==> config.mk <==
export PLATFORM = ihp-sg13g2
export DESIGN_NAME = mem_access_unit
export DESIGN_NICKNAME = d
export VERILOG_FILES = /design/src/rtl/mem_access_unit.sv
export SDC_FILE = /design/constraint.sdc
export NUM_CORES = 1
export LEC_CHECK = 0
export ABC_AREA = 1
export BUFFER_PORTS_ARGS = -buffer_cell sg13g2_buf_2
export CORE_ASPECT_RATIO = 1.2
export CORE_MARGIN = 20
export CORE_UTILIZATION = 45
export CTS_CLUSTER_DIAMETER = 30
export CTS_CLUSTER_SIZE = 8
export DETAILED_ROUTE_END_ITERATION = 12
export GPL_TIMING_DRIVEN = 0
export PLACE_DENSITY_LB_ADDON = 0.3
export SLEW_MARGIN = 10
export SYNTH_ARGS = -nofsm -noshare
export SYNTH_HDL_FRONTEND = slang
export SYNTH_SLANG_ARGS = --single-unit
export TNS_END_PERCENT = 5
==> constraint.sdc <==
create_clock -name CLK -period 1.1 [get_ports CLK]
set_input_delay 0.165 -clock CLK [delete_from_list [all_inputs] [get_ports CLK]]
set_output_delay 0.165 -clock CLK [all_outputs]
set_load 0.005 [all_outputs]
==> src/rtl/mem_access_unit.sv <==
// MEM-stage data-memory access unit: turns the EX/MEM load/store request into a
// req/ack bus transaction, steering store lanes and extending load data.
module mem_access_unit #(
   parameter int TIMEOUT_CYCLES = 16
) (
   input  logic        CLK,
   input  logic        RST,
   input  logic [31:0] MEM_ADDR_IN,
   input  logic [31:0] MEM_STORE_DATA,
   input  logic        MEM_MEM_READ,
   input  logic        MEM_MEM_WRITE,
   input  logic [2:0]  MEM_FUNC3,
   input  logic        BUS_ACK,
   input  logic [31:0] BUS_RDATA,
   output logic        BUS_REQ,
   output logic        BUS_WE,
   output logic [31:0] BUS_ADDR,
   output logic [31:0] BUS_WDATA,
   output logic [3:0]  BUS_BE,
   output logic [31:0] LOAD_DATA,
   output logic        STALL,
   output logic        MISALIGNED,
   output logic        BUS_ERR
);

   localparam int CNT_W = $clog2(TIMEOUT_CYCLES + 1);
   localparam logic [CNT_W-1:0] CNT_LAST = CNT_W'(TIMEOUT_CYCLES - 1);

   typedef enum logic [1:0] {ST_IDLE, ST_WAIT, ST_DONE} state_t;

   state_t            state_reg;
   logic [CNT_W-1:0]  cnt_reg;
   logic [1:0]        off_reg;
   logic [2:0]        func3_reg;

   logic        access;
   logic        is_write;
   logic        misaligned;
   logic [1:0]  off_in;
   logic [3:0]  be_steer;
   logic [31:0] wdata_steer;
   logic [7:0]  load_byte;
   logic [15:0] load_half;
   logic [31:0] load_ext;

   // A simultaneous read+write request is served as a read.
   assign access   = MEM_MEM_READ | MEM_MEM_WRITE;
   assign is_write = MEM_MEM_WRITE & ~MEM_MEM_READ;
   assign off_in   = MEM_ADDR_IN[1:0];

   assign misaligned = ((MEM_FUNC3[1:0] == 2'b01) && off_in[0]) ||
                       ((MEM_FUNC3[1:0] == 2'b10) && (off_in != 2'b00));

   // STALL asserts in the request cycle itself so the pipeline never advances past it.
   assign STALL = (state_reg == ST_WAIT) ||
                  ((state_reg == ST_IDLE) && access && !misaligned);

   always_comb begin
      be_steer    = 4'b0000;
      wdata_steer = MEM_STORE_DATA;
      case (MEM_FUNC3[1:0])
         2'b00: begin
            be_steer    = 4'b0001 << off_in;
            wdata_steer = {4{MEM_STORE_DATA[7:0]}};
         end
         2'b01: begin
            be_steer    = 4'b0011 << off_in;
            wdata_steer = {2{MEM_STORE_DATA[15:0]}};
         end
         2'b10: begin
            be_steer    = 4'hF;
            wdata_steer = MEM_STORE_DATA;
         end
         default: begin
            be_steer    = 4'b0000;
            wdata_steer = MEM_STORE_DATA;
         end
      endcase
   end

   // Extraction uses the offset/funct3 latched at request time, not the live inputs.
   always_comb begin
      load_byte = BUS_RDATA[8*off_reg +: 8];
      load_half = BUS_RDATA[16*off_reg[1] +: 16];
      case (func3_reg)
         3'b000:  load_ext = {{24{load_byte[7]}}, load_byte};
         3'b100:  load_ext = {24'b0, load_byte};
         3'b001:  load_ext = {{16{load_half[15]}}, load_half};
         3'b101:  load_ext = {16'b0, load_half};
         3'b010:  load_ext = BUS_RDATA;
         default: load_ext = 32'b0;
      endcase
   end

   always_ff @(posedge CLK) begin
      if (RST) begin
         state_reg  <= ST_IDLE;
         cnt_reg    <= '0;
         off_reg    <= 2'b00;
         func3_reg  <= 3'b000;
         BUS_REQ    <= 1'b0;
         BUS_WE     <= 1'b0;
         BUS_ADDR   <= 32'b0;
         BUS_WDATA  <= 32'b0;
         BUS_BE     <= 4'b0000;
         LOAD_DATA  <= 32'b0;
         MISALIGNED <= 1'b0;
         BUS_ERR    <= 1'b0;
      end else begin
         MISALIGNED <= 1'b0;
         BUS_ERR    <= 1'b0;
         case (state_reg)
            ST_IDLE: begin
               if (access) begin
                  if (misaligned) begin
                     MISALIGNED <= 1'b1;
                     LOAD_DATA  <= 32'b0;
                  end else begin
                     BUS_ADDR  <= {MEM_ADDR_IN[31:2], 2'b00};
                     BUS_WE    <= is_write;
                     BUS_BE    <= is_write ? be_steer : 4'b0000;
                     BUS_WDATA <= is_write ? wdata_steer : 32'b0;
                     BUS_REQ   <= 1'b1;
                     cnt_reg   <= '0;
                     off_reg   <= off_in;
                     func3_reg <= MEM_FUNC3;
                     state_reg <= ST_WAIT;
                  end
               end
            end
            ST_WAIT: begin
               cnt_reg <= cnt_reg + 1'b1;
               // ACK wins over timeout when both land on the last cycle.
               if (BUS_ACK) begin
                  if (!BUS_WE) LOAD_DATA <= load_ext;
                  BUS_REQ   <= 1'b0;
                  state_reg <= ST_DONE;
               end else if (cnt_reg == CNT_LAST) begin
                  BUS_REQ   <= 1'b0;
                  BUS_ERR   <= 1'b1;
                  LOAD_DATA <= 32'b0;
                  state_reg <= ST_DONE;
               end
            end
            ST_DONE: state_reg <= ST_IDLE;
            default: state_reg <= ST_IDLE;
         endcase
      end
   end

endmodule

# Word level (Yosys, flattened, before mapping)
# Cells that the tools add are included.
# totals
regBits	114
latch_bits	0
ram_bits	0
mem_bits_ro	0
inputBits	104
out_inout_bits	105
elab_cells	82
mem_count	0
# op_classes
n_addsub	1
mul	0
div_mod_pow	0
n_lt_le_gt_ge	0
eq_ne	13
n_shift	4
muxes	26
n_bitwise	7
reduce_logical	19
# ops
cell	n
$mux 32	6
$pmux 32 s5	1
$pmux 32 s2	2
$shiftx 32x6->16	1
$shiftx 32x6->8	1
$pmux 4 s3	1
$mux 5	2
$pmux 5 s2	1
$reduce_and 3->1	3
$mux 2	4
$eq 3x3->1 const B	2
$mux 1	6
$ne 2x2->1 const B	3
$reduce_or 3->1	2
$add 5x1->5 const B	1
$eq 5x4->1 const B	1
$not 1->1	5
$reduce_and 5->1	1
$eq 2x1->1 const B	2
$logic_and 1x1->1	4
$logic_not 2->1	2
$mux 4	1
$pmux 2 s2	1
$reduce_and 4->1	1
other kinds (14)	16

# Longest topological paths before layout
# Gate-level depths: netlist of run 1.
# logic_depth
depth_word	6
depth_mapped	11
depth_no_buf	9

# Least setup slack after synthesis of run 1
# OpenSTA, ideal clock, no wires.
# synth_timing
path_kind	input to register
start	input MEM_FUNC3[0]
end	register off_reg[0]
setup_time_ns	0.124
arrival_time_ns	0.913
required_time_ns	0.976
path_slack_ns	0.063
cell_stages	10
path_buffers	5
cell_sequence	inv_2 > nor2_2 > buf_8 > a22oi_1 > buf_4 > nand3_1 > buf_8 > buf_8 > buf_8 > a21oi_1
# synth_via
elab_chain_cells	5
elab_cells_between_ends	7
cone_classes	2 x eq/ne; 1 x bitwise; 4 x reduce/logical
# synth_rtl
item	line	rtl
start, declared	12	input logic [2:0] MEM_FUNC3,
$eq 2x1->1 or $eq 2x2->1 (tied branches)	51, 52	
$logic_and 1x1->1, on equally long branches	51, 52	
$logic_or 1x1->1 *	51	assign misaligned = ((MEM_FUNC3[1:0] == 2'b01) && off_in[0]) ||
$not 1->1 (no source line) *	n/a	
$reduce_and 3->1 (no source line) *	n/a	
end signal, assigned	125	off_reg <= off_in;
end, declared	33	logic [1:0] off_reg;
# Mark *: on every way between the ends. The rest lies on a longest branch, timed or not.
# A chain may end at the register's enable or synchronous reset.

# Final worst setup path of run 1
# layout_timing
start	register off_reg[1]
end	register LOAD_DATA[17]
# layout_via
elab_chain_cells	5
elab_cells_between_ends	6
cone_classes	2 x shift; 4 x mux
# layout_rtl
item	line	rtl
$shiftx 32x6->16 or $shiftx 32x6->8 (tied branches)	84, 83	
$pmux 32 s5 *	85	case (func3_reg)
$mux 32 *	135	if (!BUS_WE) LOAD_DATA <= load_ext;
$mux 32 *	134	if (BUS_ACK) begin
$pmux 32 s2 *	112	case (state_reg)
end signal, assigned	135	
end, declared	20	output logic [31:0] LOAD_DATA,
# Mark *: on every way between the ends. The rest lies on a longest branch, timed or not. The select of a mux whose other input is x is not followed.

==> impl_metrics.json, run 1 <==
{
  "path_cells": "buf_16, inv_4, nand3_1, nand3_1, buf_2, buf_1, nand3_1, nand2_1, a21oi_1",
  "cts_tree": "built",
  "ir_drop_v": 0.0154,
  "slowest_delay_ns": 0.21,
  "cts_htree_levels": 5,
  "hold_path_class": "primary input to flip-flop",
  "yosys_warnings": 1,
  "power_density_nw_per_um2": 839,
  "fillers": 1070,
  "slew_headroom": 0.884,
  "ff2ff_path_depth": 9,
  "fin_crit_ns": 1.12,
  "max_cap_viol_count": 0,
  "num_io_pins": 209,
  "cts_buffers": 49,
  "antenna-diode-count": 0,
  "cp-start-kind": "flip-flop",
  "worst_setup_path_end_kind": "flip-flop",
  "leakagePower_nw": 552,
  "outcome": "complete, but fails checks",
  "layout_common_cells": "buf_2, nand2_1, tiehi",
  "wl_per_cell_um": 25.7,
  "fin_ws_ns": -0.0161,
  "cp.required_ns": 1.33,
  "portBuffers": 205,
  "min_path_cells": 3,
  "cpLargestDelayFamily": "buffers and inverters",
  "final_common_cell": "buf_2",
  "initial_core_util": 0.459,
  "cts.sinks": 114,
  "root_buffer": "buf_8",
  "critPathKind": "flip-flop to flip-flop",
  "taps": 0,
  "clk_latency_ns": 0.36,
  "dr.pass1.iters": 4,
  "ys_types": 29,
  "avgSynthCellArea_um2": 15.2,
  "final_cells": 1199,
  "rsz0062_at_grt": "yes",
  "holdWs_ns": 0.0168,
  "drive_gt1_frac": 0.348,
  "maxSlewViolCount": 0,
  "grt_max_degree": 17,
  "final_util": 0.724,
  "worstMarginPinSlew_ns": 0.291,
  "area_delta_synth_final_pct": 57.8,
  "ant_nets": 0,
  "clk_path_buf_depth": 3,
  "initialDrtViolationCount": 383,
  "place_area_um2": 13700,
  "timing.fmax_mhz": 896,
  "grt_pass1_vias": 6262,
  "num_rows": 44,
  "cp_common_cell": "nand3_1",
  "syn_area_um2": 10700,
  "drv_fanout": 1,
  "dp_hpwl_um": 23100,
  "fin_crit_sh": 1.01,
  "violations": "fanout limit, setup timing",
  "drc": 0,
  "seq_area_frac_synth": 0.520,
  "viasPerCell": 5.32,
  "clk_pin_slew_ns": 0.02,
  "path_buf_inv": 4,
  "grt.overflow.total": 0,
  "setup_tns_ns": -0.0606,
  "dp.cells": 1071,
  "reg.largest.list": "BUS_WDATA (32), LOAD_DATA (32), BUS_ADDR (30)",
  "vias": 6379,
  "synth_cells": 708,
  "grt_pass1_wl_um": 44300,
  "die_w_um": 181,
  "cp_max_fo": 5,
  "gp_congestion": 0.594,
  "core_um2": 23400,
  "die_h_um": 209,
  "finalHoldViolCount": 0,
  "routed_wl_um": 30800,
  "clock_skew_ns": 0.00819,
  "fin_nets": 1291,
  "dp_slack_ns": -1.00,
  "setup_viol": 8,
  "path_depth": 9,
  "grt.total_usage": 0.105,
  "cp_slowest_cell": "dfrbpq_2",
  "ys_ff_latch": 114,
  "arrival_ns": 1.34,
  "total_power_mw": 14.2,
  "antenna_found_initial": 0,
  "final_cell_area_um2": 16900,
  "die_area_um2": 37900
}
-- layout make-up --
class	instances	area (um^2)	share of cell area
Buffer	47	717	0.0423
Clock buffer	49	1500	0.0888
Clock inverter	14	76.2	0.00450
Inverter	75	443	0.0261
Multi-Input combinational cell	469	4350	0.257
Sequential cell	114	5600	0.330
Tie cell	116	842	0.0497
Timing Repair Buffer	315	3420	0.202
-- cell usage after synthesis --
library cell  number  area share
mux2_1             7       0.012
a21oi_1           89       0.075
nand3b_1           1      0.0012
nor2_2             3      0.0030
nor3_1             4      0.0034
nor3_2             1      0.0015
and2_1             2      0.0017
inv_1             69       0.035
buf_4             14       0.019
inv_4              1      0.0010
nor2b_1           18       0.015
dfrbpq_1         114        0.52
a21oi_2            3      0.0041
buf_8             11       0.024
nor2b_2            1      0.0012
nand2b_1          12       0.010
o21ai_1           77       0.065
buf_2              7      0.0059
nand3_1           54       0.046
nand2_2            5      0.0051
nor2_1            11      0.0074
a22oi_1           13       0.013
and3_1             1      0.0012
nand2_1          166        0.11
nor4_1             1      0.0010
tielo              1     0.00068
inv_2              5      0.0034
tiehi              1     0.00068
buf_1             16       0.011
-- worst paths after layout --
path         slack [ns]       endpoint           start
max               -0.02  LOAD_DATA[17]      off_reg[1]
min                0.02    BUS_ADDR[2]  MEM_ADDR_IN[2]
max reg2reg       -0.02  LOAD_DATA[17]      off_reg[1]
min reg2reg        0.28   BUS_ADDR[22]    BUS_ADDR[22]
-- where the power goes --
group | internal (mW) | switching (mW)
combinational | 1.07 | 1.05
clock | 4.34 | 1.68
sequential | 5.98 | 0.0996
total | 11.4 | 2.84
-- metal layers --
metal	wire [um]	up-vias	global-route usage	share of wire
Metal3	12500	258	0.153	0.41
Metal4	1990	2	0.00543	0.064
Metal2	16300	2854	0.276	0.53
Metal5	4	-	0	0.00013
Metal1	-	3265	-	-
-- timing repair --
| action | CTS | global route |
|---|---|---|
| hold buffers | 21 | 3 |
| endpoints found under the setup margin | 106 | 96 |
| gates resized for setup | 77 | 100 |
| pin swaps | 8 | 30 |
| setup buffers | 28 | 17 |
| endpoints found under the hold margin | 21 | 3 |
-- tightest hold or removal path, delay by kind of cell --
| kind | cells | cell delay, ns |
|---|---|---|
| AOI/OAI and AO/OA | 2 | 0.11 |
| buffers and inverters | 1 | 0.06 |
-- cells by family (layout without fill, tap and decap cells) --
group,after synthesis,count (layout),share of synthesized area
flip-flops,114,114,0.520
multiplexers,7,7,0.0118
buffers and inverters,123,500,0.0992
other,2,116,0.00135
AO/OA/AOI/OAI,182,182,0.157
AND/OR/NAND/NOR,280,280,0.210
Note: power is estimated with default switching activity, not from simulation.
==> run 2: changes to the inputs <==
MAX_ROUTING_LAYER = Metal4   (was not set)
SKIP_LAST_GASP = 1   (was not set)
==> run 2 against run 1 <==
Clock-buffer cell count is the same. Die area is the same. Total power shrank 0.37%. The flow still finishes with violations (fanout limit, setup timing). First-iteration DRC count shrank 17%.
==> impl_metrics.json, run 2 (synthesis results as in run 1) <==
{
  "leakagePower_nw": 555,
  "slew_headroom": 0.877,
  "rr_startpoint": "state_reg[1]",
  "cts_tree": "built",
  "vias": 6331,
  "taps": 0,
  "fin_ws_ns": -0.0232,
  "top_layer_used": "Metal4",
  "cts_buffers": 49,
  "hold_path_class": "primary input to flip-flop",
  "outcome": "complete, but fails checks",
  "area_delta_synth_final_pct": 56.4,
  "max_cap_viol_count": 0,
  "worst_setup_path_end_kind": "flip-flop",
  "num_io_pins": 209,
  "min_path_cells": 3,
  "initialDrtViolationCount": 318,
  "dp_hpwl_um": 23100,
  "drv_fanout": 1,
  "grt_max_degree": 17,
  "viasPerCell": 5.28,
  "arrival_ns": 1.35,
  "cts_htree_levels": 5,
  "path_buf_inv": 5,
  "metal3_length_um": 12400,
  "rsz0062_at_grt": "yes",
  "die_w_um": 181,
  "antenna-diode-count": 0,
  "final_util": 0.718,
  "cpLargestDelayFamily": "buffers and inverters",
  "ir_drop_v": 0.0210,
  "cts.sinks": 114,
  "maxSlewViolCount": 0,
  "dr_wl_metal4_um": 1920,
  "antenna_found_initial": 0,
  "setup_tns_ns": -0.0766,
  "reg.largest.list": "BUS_WDATA (32), LOAD_DATA (32), BUS_ADDR (30)",
  "rrSetupSlack_ns": -0.02,
  "ant_nets": 0,
  "fin_crit_sh": 1.02,
  "die_area_um2": 37900,
  "clk_latency_ns": 0.37,
  "gp_congestion": 0.735,
  "cp_max_fo": 5,
  "drt-metal2-wl_um": 16300,
  "layout_common_cells": "buf_2, nand2_1, tiehi",
  "root_buffer": "buf_8",
  "portBuffers": 205,
  "clk_path_buf_depth": 3,
  "clock_skew_ns": 0.00789,
  "drive_gt1_frac": 0.334,
  "setup_viol": 8,
  "drc": 0,
  "fin_nets": 1291,
  "fillers": 1088,
  "initial_core_util": 0.459,
  "path_cells": "inv_2, nand2_2, buf_1, nor2_2, nand2_2, nand3_1, buf_4, buf_8, buf_1, nand2_1, a21oi_1",
  "violations": "fanout limit, setup timing",
  "core_um2": 23400,
  "cp-start-kind": "flip-flop",
  "grt_pass1_wl_um": 44400,
  "grt.overflow.total": 0,
  "grt_pass1_vias": 6305,
  "critPathKind": "flip-flop to flip-flop",
  "cp_slowest_cell": "dfrbpq_1",
  "grt.total_usage": 0.145,
  "power_density_nw_per_um2": 844,
  "r2r-end": "LOAD_DATA[18]",
  "dr.pass1.iters": 4,
  "min_to": "BUS_ADDR[4]",
  "final_common_cell": "buf_2",
  "cp.required_ns": 1.33,
  "die_h_um": 209,
  "wl_per_cell_um": 25.6,
  "min_from": "MEM_ADDR_IN[4]",
  "clk_pin_slew_ns": 0.02,
  "routed_wl_um": 30700,
  "finalHoldViolCount": 0,
  "timing.fmax_mhz": 890,
  "fin_crit_ns": 1.12,
  "slowest_delay_ns": 0.19,
  "worstMarginPinSlew_ns": 0.308,
  "ff2ff_path_depth": 11,
  "num_rows": 44
}
run 2: cell types whose count changed in the layout (fill, tap and decap cells not counted):
cell and delta:
a21oi_1 +6, a21oi_2 -6, buf_1 +6, buf_8 -6, nand2_1 +6, nand2_2 -6, nor2_1 -1, nor2_2 +1
run 2: how the worst max path moves through the flow:
stage,start,cells after the start,to,slack [ns]
floorplan,MEM_FUNC3[0],10,off_reg[0],0.06
global placement,MEM_FUNC3[0],11,off_reg[1],-0.18
detailed placement,MEM_FUNC3[0],15,BUS_ADDR[6],-1.00
CTS,cnt_reg[1],10,LOAD_DATA[29],-0.04
global route,state_reg[1],11,LOAD_DATA[18],-0.12
finish,state_reg[1],11,LOAD_DATA[18],-0.02
run 2: repair_timing:
item                       in CTS  in global routing
hold buffers                   21                  3
hold endpoints to repair       21                  3
resized for setup              76                 72
setup buffers                  28                 17
setup endpoints to repair     106                 96
pin swaps                       8                 21
run 2: power by group:
part           total [mW]  internal (mW)  switching [mW]
Clock                6.03           4.34            1.69
Sequential           6.08           5.98          0.0990
Combinational        2.07           1.03            1.03
Total                14.2           11.3            2.82
run 2: worst min-delay path, cell delays in order:
cell and delay (ns):
buf_2 0.06, o21ai_1 0.08, a21oi_1 0.03
run 2: layout make-up:
cell class | count | area [um^2] | share of cell area
Buffer | 47 | 702 | 0.0418
Clock buffer | 49 | 1500 | 0.0896
Clock inverter | 14 | 76.2 | 0.00454
Inverter | 75 | 443 | 0.0264
Multi-Input combinational cell | 469 | 4290 | 0.256
Sequential cell | 114 | 5600 | 0.333
Tie cell | 116 | 842 | 0.0501
Timing Repair Buffer | 315 | 3330 | 0.198
run 2: layer usage:
| metal | track usage | vias to the layer above |
|---|---|---|
| Metal3 | 0.153 | 234 |
| Metal5 | - | - |
| Metal2 | 0.276 | 2834 |
| Metal1 | - | 3263 |
| Metal4 | 0.00543 | 0 |
run 2: per-stage QoR:
step / setup slack [ns] / cells / area, um^2 / hold WS [ns] / total power, mW
detailed placement: -1.00 / 1071 / 13700 / 0.277 / 7.65
global placement: -0.176 / 1027 / 13400 / 0.276 / 7.56
global route: -0.119 / 1199 / 16800 / 0.00196 / 14.6
floorplan: 0.0631 / 822 / 11600 / 0.226 / 6.97
CTS: -0.0392 / 1182 / 16300 / 0.000898 / 14.0
finish: -0.0232 / 1199 / 16800 / 0.0142 / 14.2
==> run 3: changes to the inputs <==
ABC_AREA = not set   (was 1)
==> run 3 against run 2 <==
The run still ends with fanout limit, setup timing unresolved. Largest power group is now clock. Clock-buffer cell count unchanged. Core utilization rose by 1.5 points. Hold slack better by 0.0025 ns. Via count fell by 7.2%. Largest cell class unchanged.
==> impl_metrics.json, run 3 <==
{
  "layout_common_cells": "buf_2, tiehi, nand2_1",
  "final-seq-area_um2": 5590,
  "synth.area.top_cells": "dfrbpq_1, nand2_1, a21oi_1",
  "setup_viol": 79,
  "root_buffer": "buf_8",
  "metal3_length_um": 12400,
  "num_io_pins": 209,
  "grt_max_degree": 17,
  "multiInputGateArea_um2": 3940,
  "syn_area_um2": 10200,
  "reg.largest.list": "BUS_WDATA (32), LOAD_DATA (32), BUS_ADDR (30)",
  "place_area_um2": 13200,
  "fin_crit_ns": 1.25,
  "dp_hpwl_um": 22200,
  "total_power_mw": 13.5,
  "max_cap_viol_count": 0,
  "yosysTopAreaCell": "dfrbpq_1",
  "fin_nets": 1188,
  "clk_pin_slew_ns": 0.02,
  "drt-metal2-wl_um": 15900,
  "drc": 0,
  "wl_per_cell_um": 27.0,
  "cts_htree_levels": 5,
  "synth_cells": 615,
  "grt_pass1_wl_um": 41700,
  "timing.fmax_mhz": 797,
  "area_delta_synth_final_pct": 56.3,
  "arrival_ns": 1.50,
  "num_rows": 42,
  "dr_wl_metal4_um": 1240,
  "holdWs_ns": 0.0167,
  "clk_path_buf_depth": 3,
  "hold_path_class": "primary input to flip-flop",
  "grt.overflow.total": 0,
  "cp-start-kind": "flip-flop",
  "core_um2": 21800,
  "synthFlopType": "dfrbpq_1",
  "synth_top_area_frac": 0.547,
  "vias": 5874,
  "drive_gt1_frac": 0.307,
  "initialDrtViolationCount": 337,
  "dr.pass1.iters": 5,
  "seq_area_frac_synth": 0.547,
  "ant_nets": 0,
  "die_area_um2": 36400,
  "fin_ws_ns": -0.155,
  "cp.required_ns": 1.35,
  "routed_wl_um": 29600,
  "avgSynthCellArea_um2": 16.6,
  "final_common_cell": "buf_2",
  "ir_drop_v": 0.0167,
  "maxSlewViolCount": 0,
  "cp_max_fo": 8,
  "violations": "fanout limit, setup timing",
  "cts_tree": "built",
  "outcome": "complete, but fails checks",
  "rsz0062_at_grt": "yes",
  "critPathKind": "flip-flop to flip-flop",
  "finalHoldViolCount": 0,
  "dp_slack_ns": -0.640,
  "drv_fanout": 1,
  "antenna-diode-count": 0,
  "portBuffers": 205,
  "antenna_found_initial": 0,
  "ys_types": 31,
  "ys_ff_latch": 114,
  "worstMarginPinSlew_ns": 0.386,
  "slew_headroom": 0.846,
  "die_h_um": 205,
  "final_cell_area_um2": 16000,
  "gp_congestion": 0.735,
  "worst_setup_path_end_kind": "flip-flop",
  "taps": 0,
  "clock_skew_ns": 0.00454,
  "power_density_nw_per_um2": 844,
  "initial_core_util": 0.469,
  "leakagePower_nw": 500,
  "fin_crit_sh": 1.14,
  "cts.sinks": 114,
  "yosysMostFrequentCell": "nand2_1",
  "die_w_um": 178,
  "synth_common_cells": "nand2_1, dfrbpq_1, a21oi_1",
  "fillers": 986,
  "yosys_warnings": 1,
  "grt.total_usage": 0.145,
  "viasPerCell": 5.36,
  "clk_latency_ns": 0.36,
  "grt_pass1_vias": 5696,
  "cts_buffers": 49
}
==> run 3: power breakdown <==
| group | total, mW | switching, mW | internal (mW) |
|---|---|---|---|
| Sequential | 5.99 | 0.0796 | 5.91 |
| Clock | 6.07 | 1.73 | 4.34 |
| Combinational | 1.41 | 0.694 | 0.717 |
==> run 3: metal layers <==
| layer | vias to the layer above | global-route usage | share of wire |
|---|---|---|---|
| Metal3 | 193 | 0.154 | 0.42 |
| Metal1 | 2996 | - | - |
| Metal2 | 2685 | 0.278 | 0.54 |
| Metal5 | - | - | 0 |
| Metal4 | 0 | 0.000866 | 0.042 |
==> run 3: kinds of logic (layout without fill, tap and decap cells) <==
kind of cell,after synthesis,in the layout,synth area share
AOI/OAI and AO/OA,206,206,0.199
and+or+nand+nor,201,201,0.161
DFF,114,114,0.547
buffers and inverters,81,448,0.0716
muxes,11,11,0.0195
other,2,116,0.00142
==> run 3: cell type report <==
class | instances | share of cell area
tie | 116 | 0.0527
buffer | 46 | 0.0391
clock buffer | 49 | 0.0942
inverter | 32 | 0.0109
multi-input combinational | 418 | 0.247
timing repair buffer | 307 | 0.201
clock inverter | 14 | 0.00477
sequential | 114 | 0.350
==> run 3: final timing paths <==
check | slack [ns] | endpoint | start | cells past startpoint
max | -0.15 | LOAD_DATA[24] | state_reg[0] | 9
min | 0.02 | off_reg[1] | MEM_ADDR_IN[1] | 3
max reg2reg | -0.15 | LOAD_DATA[24] | state_reg[0] | 9
min reg2reg | 0.28 | BUS_WDATA[24] | BUS_WDATA[24] | 2
==> run 3: repair_timing <==
| item | CTS | global route |
|---|---|---|
| endpoints found under the setup margin | 100 | 104 |
| hold buffers | 37 | 0 |
| setup buffers | 10 | 18 |
| pin swaps | 4 | 13 |
| resized for setup | 34 | 47 |
| endpoints found under the hold margin | 37 | 0 |
==> run 3: metrics by stage <==
stage	instances	util	setup TNS, ns
after floorplan	729	-	0
after global placement	934	0.592	-10.34
after detailed placement	972	0.605	-40.52
after CTS	1081	0.715	-13.14
after global routing	1096	0.733	-13.08
final	1096	0.733	-6.63
==> run 3: worst max-delay path: stages, from the launching register on <==
cell	delay [ns]
dfrbpq_2	0.21
nor2b_2	0.13
nand3b_1	0.11
buf_4	0.11
nand2b_1	0.11
buf_8	0.10
buf_16	0.07
buf_16	0.07
o21ai_1	0.11
a21o_1	0.10
